**config.mk**
```make
export PLATFORM = asap7
export DESIGN_NAME = pipe_hazard_ctrl_flat
export DESIGN_NICKNAME = d
export VERILOG_FILES = /design/src/rtl/pipe_pkg.sv /design/src/rtl/pipe_hazard_ctrl_if.sv /design/src/rtl/luse_detect.sv /design/src/rtl/pipe_hazard_ctrl.sv /design/src/flat_wrapper.sv
export SDC_FILE = /design/constraint.sdc
export NUM_CORES = 1
export LEC_CHECK = 0
export ABC_AREA = 1
export BUFFER_PORTS_ARGS = -buffer_cell BUFx2_ASAP7_75t_R
export CELL_PAD_IN_SITES_DETAIL_PLACEMENT = 1
export CELL_PAD_IN_SITES_GLOBAL_PLACEMENT = 1
export CORE_UTILIZATION = 34
export CORNER = WC
export CTS_CLUSTER_SIZE = 40
export DETAILED_ROUTE_END_ITERATION = 8
export GPL_TIMING_DRIVEN = 1
export PLACE_DENSITY = 0.83
export SLEW_MARGIN = 20
export SYNTH_ARGS = -nofsm -noshare
export SYNTH_HDL_FRONTEND = slang
export SYNTH_HIERARCHICAL = 1
export SYNTH_MINIMUM_KEEP_SIZE = 0
export SYNTH_SLANG_ARGS = --single-unit
```
**constraint.sdc**
```tcl
# times in ps, capacitances in fF
create_clock -name clk -period 280 [get_ports clk]
set_input_delay 28 -clock clk [delete_from_list [all_inputs] [get_ports clk]]
set_output_delay 28 -clock clk [all_outputs]
set_load 1 [all_outputs]
```
**src/rtl/pipe_pkg.sv**
```systemverilog
// Shared types and constants for the MIPS pipeline hazard/freeze controller.
package pipe_pkg;

    localparam int REG_ADDR_W = 5;

    typedef logic [REG_ADDR_W-1:0] regAddr_t;

    localparam regAddr_t ZERO_REG = '0;

    typedef enum logic [1:0] {
        RUN,
        WAIT,
        ERR
    } pipeState_t;

endpackage

```
**src/rtl/pipe_hazard_ctrl_if.sv**
```systemverilog
// Hazard inputs and stage-register controls exchanged between the controller and the pipeline.
interface pipe_hazard_ctrl_if;
    import pipe_pkg::*;

    regAddr_t id_rs_addr;
    regAddr_t id_rt_addr;
    logic     id_use_rt;
    logic     ex_mem_read;
    regAddr_t ex_rt_addr;
    logic     mem_access;
    logic     mem_ack;

    logic     pc_write;
    logic     ifid_write;
    logic     idex_bubble;
    logic     idex_hold;
    logic     exmem_hold;
    logic     mem_req;
    logic     timeout_err;

    // The controller is the master: it observes the pipeline and drives its controls.
    modport master (
        input  id_rs_addr, id_rt_addr, id_use_rt, ex_mem_read, ex_rt_addr, mem_access, mem_ack,
        output pc_write, ifid_write, idex_bubble, idex_hold, exmem_hold, mem_req, timeout_err
    );

    modport slave (
        output id_rs_addr, id_rt_addr, id_use_rt, ex_mem_read, ex_rt_addr, mem_access, mem_ack,
        input  pc_write, ifid_write, idex_bubble, idex_hold, exmem_hold, mem_req, timeout_err
    );

endinterface

```
**src/rtl/luse_detect.sv**
```systemverilog
// Combinational load-use comparator between the instruction in ID and the load in ID/EX.
module luse_detect
    import pipe_pkg::*;
(
    input  regAddr_t id_rs_addr,
    input  regAddr_t id_rt_addr,
    input  logic     id_use_rt,
    input  logic     ex_mem_read,
    input  regAddr_t ex_rt_addr,
    output logic     luse
);

    logic rsMatch;
    logic rtMatch;

    assign rsMatch = (ex_rt_addr == id_rs_addr);
    assign rtMatch = id_use_rt && (ex_rt_addr == id_rt_addr);
    // A load into $zero never produces a value worth waiting for.
    assign luse    = ex_mem_read && (ex_rt_addr != ZERO_REG) && (rsMatch || rtMatch);

endmodule

```
**src/rtl/pipe_hazard_ctrl.sv**
```systemverilog
// Load-use stall and data-memory freeze controller for the 5-stage pipeline.
// Optional HAZARD_STATS_EN adds saturating luse_cnt / mem_wait_cnt statistics outputs.
module pipe_hazard_ctrl
    import pipe_pkg::*;
#(
    parameter int MEM_TIMEOUT = 16,
    parameter int CNT_W       = 5
) (
    input  logic              clk,
    input  logic              rst,
    pipe_hazard_ctrl_if.master hz
`ifdef HAZARD_STATS_EN
    ,
    output logic [31:0]       luse_cnt,
    output logic [31:0]       mem_wait_cnt
`endif
);

    localparam logic [CNT_W-1:0] TIMEOUT_CNT = CNT_W'(MEM_TIMEOUT);

    pipeState_t       state, nextState;
    logic [CNT_W-1:0] waitCnt, nextCnt;
    logic             luse;
    logic             freeze;
    logic             runOutputs;
    logic             pcWrite, ifidWrite, idexBubble, idexHold, exmemHold, memReq, timeoutErr;

    luse_detect uLuse (
        .id_rs_addr  (hz.id_rs_addr),
        .id_rt_addr  (hz.id_rt_addr),
        .id_use_rt   (hz.id_use_rt),
        .ex_mem_read (hz.ex_mem_read),
        .ex_rt_addr  (hz.ex_rt_addr),
        .luse        (luse)
    );

    // NOTE: sequential state uses non-blocking assignments so every register samples pre-edge values.
    always_ff @(posedge clk) begin
        if (rst) begin
            state   <= RUN;
            waitCnt <= '0;
        end else begin
            state   <= nextState;
            waitCnt <= nextCnt;
        end
    end

    // NOTE: every output of this block gets a default first, so no path can infer a latch.
    always_comb begin
        nextState  = state;
        nextCnt    = waitCnt;
        freeze     = 1'b0;
        runOutputs = 1'b0;
        memReq     = 1'b0;
        timeoutErr = 1'b0;
        pcWrite    = 1'b0;
        ifidWrite  = 1'b0;
        idexBubble = 1'b0;
        idexHold   = 1'b0;
        exmemHold  = 1'b0;

        case (state)
            RUN: begin
                memReq = hz.mem_access;
                if (hz.mem_access && !hz.mem_ack) begin
                    freeze    = 1'b1;
                    nextState = WAIT;
                    nextCnt   = CNT_W'(1);
                end else begin
                    runOutputs = 1'b1;
                end
            end
            WAIT: begin
                memReq = 1'b1;
                // An acknowledge on the timeout cycle still completes the access.
                if (hz.mem_ack) begin
                    runOutputs = 1'b1;
                    nextState  = RUN;
                    nextCnt    = '0;
                end else if (waitCnt == TIMEOUT_CNT) begin
                    freeze    = 1'b1;
                    nextState = ERR;
                end else begin
                    freeze  = 1'b1;
                    nextCnt = waitCnt + 1'b1;
                end
            end
            ERR: begin
                freeze     = 1'b1;
                timeoutErr = 1'b1;
            end
            default: begin
                nextState = RUN;
                nextCnt   = '0;
            end
        endcase

        // Memory freeze is decided first, so a bubble never lands on a held ID/EX.
        if (freeze) begin
            idexHold  = 1'b1;
            exmemHold = 1'b1;
        end else if (runOutputs) begin
            if (luse) begin
                idexBubble = 1'b1;
            end else begin
                pcWrite   = 1'b1;
                ifidWrite = 1'b1;
            end
        end

        if (rst) begin
            pcWrite    = 1'b0;
            ifidWrite  = 1'b0;
            idexBubble = 1'b1;
            idexHold   = 1'b0;
            exmemHold  = 1'b0;
            memReq     = 1'b0;
            timeoutErr = 1'b0;
        end
    end

    assign hz.pc_write    = pcWrite;
    assign hz.ifid_write  = ifidWrite;
    assign hz.idex_bubble = idexBubble;
    assign hz.idex_hold   = idexHold;
    assign hz.exmem_hold  = exmemHold;
    assign hz.mem_req     = memReq;
    assign hz.timeout_err = timeoutErr;

`ifdef HAZARD_STATS_EN
    logic luseStall;
    logic memWaitCycle;

    assign luseStall    = runOutputs && luse;
    assign memWaitCycle = (state == WAIT) && freeze;

    always_ff @(posedge clk) begin
        if (rst) begin
            luse_cnt     <= '0;
            mem_wait_cnt <= '0;
        end else begin
            if (luseStall && (luse_cnt != '1))
                luse_cnt <= luse_cnt + 32'd1;
            if (memWaitCycle && (mem_wait_cnt != '1))
                mem_wait_cnt <= mem_wait_cnt + 32'd1;
        end
    end
`endif

endmodule

```
**src/flat_wrapper.sv**
```systemverilog
// flat-port wrapper written by rule: the top's interface ports become plain ports
module pipe_hazard_ctrl_flat import pipe_pkg::*;
#(
    parameter int MEM_TIMEOUT = 16,
    parameter int CNT_W       = 5
)
  (clk, rst, hz_id_rs_addr, hz_id_rt_addr, hz_id_use_rt, hz_ex_mem_read, hz_ex_rt_addr, hz_mem_access, hz_mem_ack, hz_pc_write, hz_ifid_write, hz_idex_bubble, hz_idex_hold, hz_exmem_hold, hz_mem_req, hz_timeout_err);
  pipe_hazard_ctrl_if hz_i ();
  input  logic clk;
  input  logic rst;
  input wire logic [$bits(hz_i.id_rs_addr)-1:0] hz_id_rs_addr;
  input wire logic [$bits(hz_i.id_rt_addr)-1:0] hz_id_rt_addr;
  input wire logic [$bits(hz_i.id_use_rt)-1:0] hz_id_use_rt;
  input wire logic [$bits(hz_i.ex_mem_read)-1:0] hz_ex_mem_read;
  input wire logic [$bits(hz_i.ex_rt_addr)-1:0] hz_ex_rt_addr;
  input wire logic [$bits(hz_i.mem_access)-1:0] hz_mem_access;
  input wire logic [$bits(hz_i.mem_ack)-1:0] hz_mem_ack;
  output wire logic [$bits(hz_i.pc_write)-1:0] hz_pc_write;
  output wire logic [$bits(hz_i.ifid_write)-1:0] hz_ifid_write;
  output wire logic [$bits(hz_i.idex_bubble)-1:0] hz_idex_bubble;
  output wire logic [$bits(hz_i.idex_hold)-1:0] hz_idex_hold;
  output wire logic [$bits(hz_i.exmem_hold)-1:0] hz_exmem_hold;
  output wire logic [$bits(hz_i.mem_req)-1:0] hz_mem_req;
  output wire logic [$bits(hz_i.timeout_err)-1:0] hz_timeout_err;
  assign hz_i.id_rs_addr = hz_id_rs_addr;
  assign hz_i.id_rt_addr = hz_id_rt_addr;
  assign hz_i.id_use_rt = hz_id_use_rt;
  assign hz_i.ex_mem_read = hz_ex_mem_read;
  assign hz_i.ex_rt_addr = hz_ex_rt_addr;
  assign hz_i.mem_access = hz_mem_access;
  assign hz_i.mem_ack = hz_mem_ack;
  assign hz_pc_write = hz_i.pc_write;
  assign hz_ifid_write = hz_i.ifid_write;
  assign hz_idex_bubble = hz_i.idex_bubble;
  assign hz_idex_hold = hz_i.idex_hold;
  assign hz_exmem_hold = hz_i.exmem_hold;
  assign hz_mem_req = hz_i.mem_req;
  assign hz_timeout_err = hz_i.timeout_err;
  pipe_hazard_ctrl #(.MEM_TIMEOUT(MEM_TIMEOUT), .CNT_W(CNT_W)) u_core (.clk(clk), .rst(rst), .hz(hz_i));
endmodule
```
==> summary.md <==
| Metric | Value |
|---|---|
| Status | complete, but fails checks |
| Violations in the final reports | negative setup slack |
| P_leak | 203 nW |
| Worst-path clk slew | 25 ps |
| Chip width | 7.53 µm |
| First-pass GRT wire length | 420 µm |
| Core area | 29.5 µm² |
| # nets final | 170 |
| Ys async rst share | 0 |
| Flop and latch count out of synthesis | 7 |
| Fmax | 2.81 GHz |
| Fill count | 250 |
| Die Area | 56.7 µm² |
| DRT iter0 DRCs | 3 |
| Inserted Diodes | 0 |
| Yosys synthesis warning count | 34 |
| Multi-input gate area | 7.63 µm² |
| Area grow syn2layout | 56.9% |
| Starting density of the core | 0.353 |
| CP arrival | 395 ps |
| Grt total ovfl | 0 |
| Synthesized netlist net count | 110 |
| Slew HR | 0.753 |
| Register Area | 2.04 µm² |
| I/O pins | 28 |
| Final min period | 356 ps |
| R2R setup slack | -76 ps |
| RSZ-0062 raised after global routing | yes |
| Post-synthesis instance area | 10.4 µm² |
| Wire per inst | 1.38 µm |
| CP required | 319 ps |
| Hold Path Class | input pin to flip-flop |
| Final Hold Fails | 0 |
| Max VDD drop | 0.00285 V |
| CTS tree | built |
| Most common cell in the synthesized netlist | INVx1 |
| Final total power | 0.0738 mW |
| Detail Route Antenna Nets | 0 |
| Aggregate global-route resource usage | 0.0578 |
| DR top layer | M5 |
| PortBufs | 27 |
| Detailed placer's ending HPWL | 204 µm |
| GPL Wtd Cong | 0.491 |
| CTS Sinks | 7 |
| Max-cap violation count | 0 |
| Setup Viol. Count Final | 13 |
| Pre-antenna DRT Iters | 2 |
| Final wirelength | 259 µm |
| Fin crit share | 1.27 |
| Avg Vias per Cell | 4.84 |
| CP Capture Type | flip-flop |
| Die Y | 7.53 µm |
| M4 wire length | 17 µm |
| Max clock buf depth | 2 |
| Clock latency on the worst-skew pair | 56 ps |
| Largest net degree at the start of global routing | 6 |
| Sequential fraction of the synthesis area | 0.196 |
| # rows | 20 |
| Dominant cell type by area after synthesis | DFFHQNx1 |
| Wl on M2 | 85 µm |
| Most frequent cells after synthesis | 12 x INVx1, 10 x NOR2x1, 9 x NAND2x1, 9 x XOR2x1, 8 x AOI21x1 |
| Final-report max-slew violation count | 0 |
| Syn Inst Count | 89 |
| Power Density | 4520 mW/mm² |
| DRC | 0 |
| Total number of vias | 909 |
| Clock Root Buffer | BUFx2 |
| WL M3 | 144 µm |
| Mean Syn Cell Area | 0.117 µm² |
| H-tree Lvls | 1 |
| Number of global-route vias before repair | 976 |
| Kind of critical path | flip-flop to flip-flop |
| Place WS | -33.2 ps |
| Netlist cell types | 22 |
| Worst-margin pin slew | 79.2 ps |
| TritonCTS Buffers | 3 |
| Worst Skew | 3.48 ps |
| Top cells by area, synth | DFFHQNx1 20%, XOR2x1 15%, AOI21x1 9.0% |
| Final worst slack | -75.9 ps |
| Startpoint Class | flip-flop |
| Top cell type's share of synthesized area | 0.196 |
| Core Util, Final | 0.554 |
| Crit Path Max Fanout | 5 |
| Top_reg_cell synth | DFFHQNx1 |
| Share of cells above drive strength 1 | 0.527 |
| Hold_ws | 18.9 ps |
==> report_power, final <==
group | internal (mW) | switching, mW | leakage (nW)
logic | 0.0149 | 0.0140 | 181
clock network | 0.0112 | 0.00910 | 3.77
registers | 0.0239 | 0.000485 | 18.1
==> final cells by class <==
type	count	share of cell area
well taps	40	0.0714
inverters	15	0.0455
flip-flops and latches	7	0.125
clock buffers	4	0.0179
repair buffers	57	0.273
multi-input cells	65	0.467
==> cells by family (layout without fill, tap and decap cells) <==
| family | Yosys count | count (layout) | synth area share |
|---|---|---|---|
| and+or+nand+nor | 35 | 35 | 0.338 |
| AOI/OAI and AO/OA | 20 | 20 | 0.217 |
| buffers and inverters | 17 | 76 | 0.0826 |
| xor gates and xnor gates | 10 | 10 | 0.167 |
| DFF | 7 | 7 | 0.196 |
==> cells in the final DEF (no fill, tap or decap), types with 3 or more instances in the layout <==
| master | n |
|---|---|
| INVx2 | 4 |
| AND3x1 | 4 |
| INVx1 | 10 |
| BUFx2 | 40 |
| DFFHQNx1 | 7 |
| BUFx3 | 21 |
| AOI21x1 | 8 |
| XOR2x1 | 9 |
| NOR2x1 | 10 |
| NOR2x2 | 3 |
| NAND2x2 | 3 |
| OAI21x1 | 7 |
| NAND2x1 | 7 |
==> per-stage QoR <==
step	setup TNS (ps)	instance area [µm²]	cells
final	-811	16.3	188
after global routing	-946	16.3	188
after CTS	-578	15.5	181
after detailed placement	-199	14.5	169
after global placement	-122	14.5	169
after floorplan	-90.4	10.4	89
==> path summary, 6_finish.rpt <==
check	cells after the start	end	from
worst min register to register	2	u_core/waitCnt[3]	u_core/waitCnt[3]
worst max register to register	8	u_core/waitCnt[4]	u_core/state[1]
worst min-delay path	3	u_core/waitCnt[1]	rst
worst max-delay path	8	u_core/waitCnt[4]	u_core/state[1]
==> worst max-delay path, cell delays in order (launching register included) <==
cell	delay, ps
DFFHQNx1	96
BUFx3	39
BUFx3	25
NAND2x1	15
OAI21x1	40
INVx2	23
AOI21x1	46
AOI21x1	37
NOR2x2	17
==> per-layer routing <==
metal	vias to the layer above	track usage
M1	381	-
M6	0	0
M2	476	0.0997
M7	-	0
M3	36	0.132
M5	0	0.0184
M4	16	0.0295
==> registers in the layout (all words and copies together) (netlist names) <==
register	count
u_core/waitCnt	5
u_core/state	2
==> what timing repair did <==
item,CTS,global route
pin swaps,4,12
hold endpoints to repair,1,0
endpoints found under the setup margin,12,14
resized for setup,9,8
setup buffers,8,7
hold buffers,1,0
Power figures use the tool's default switching activity.
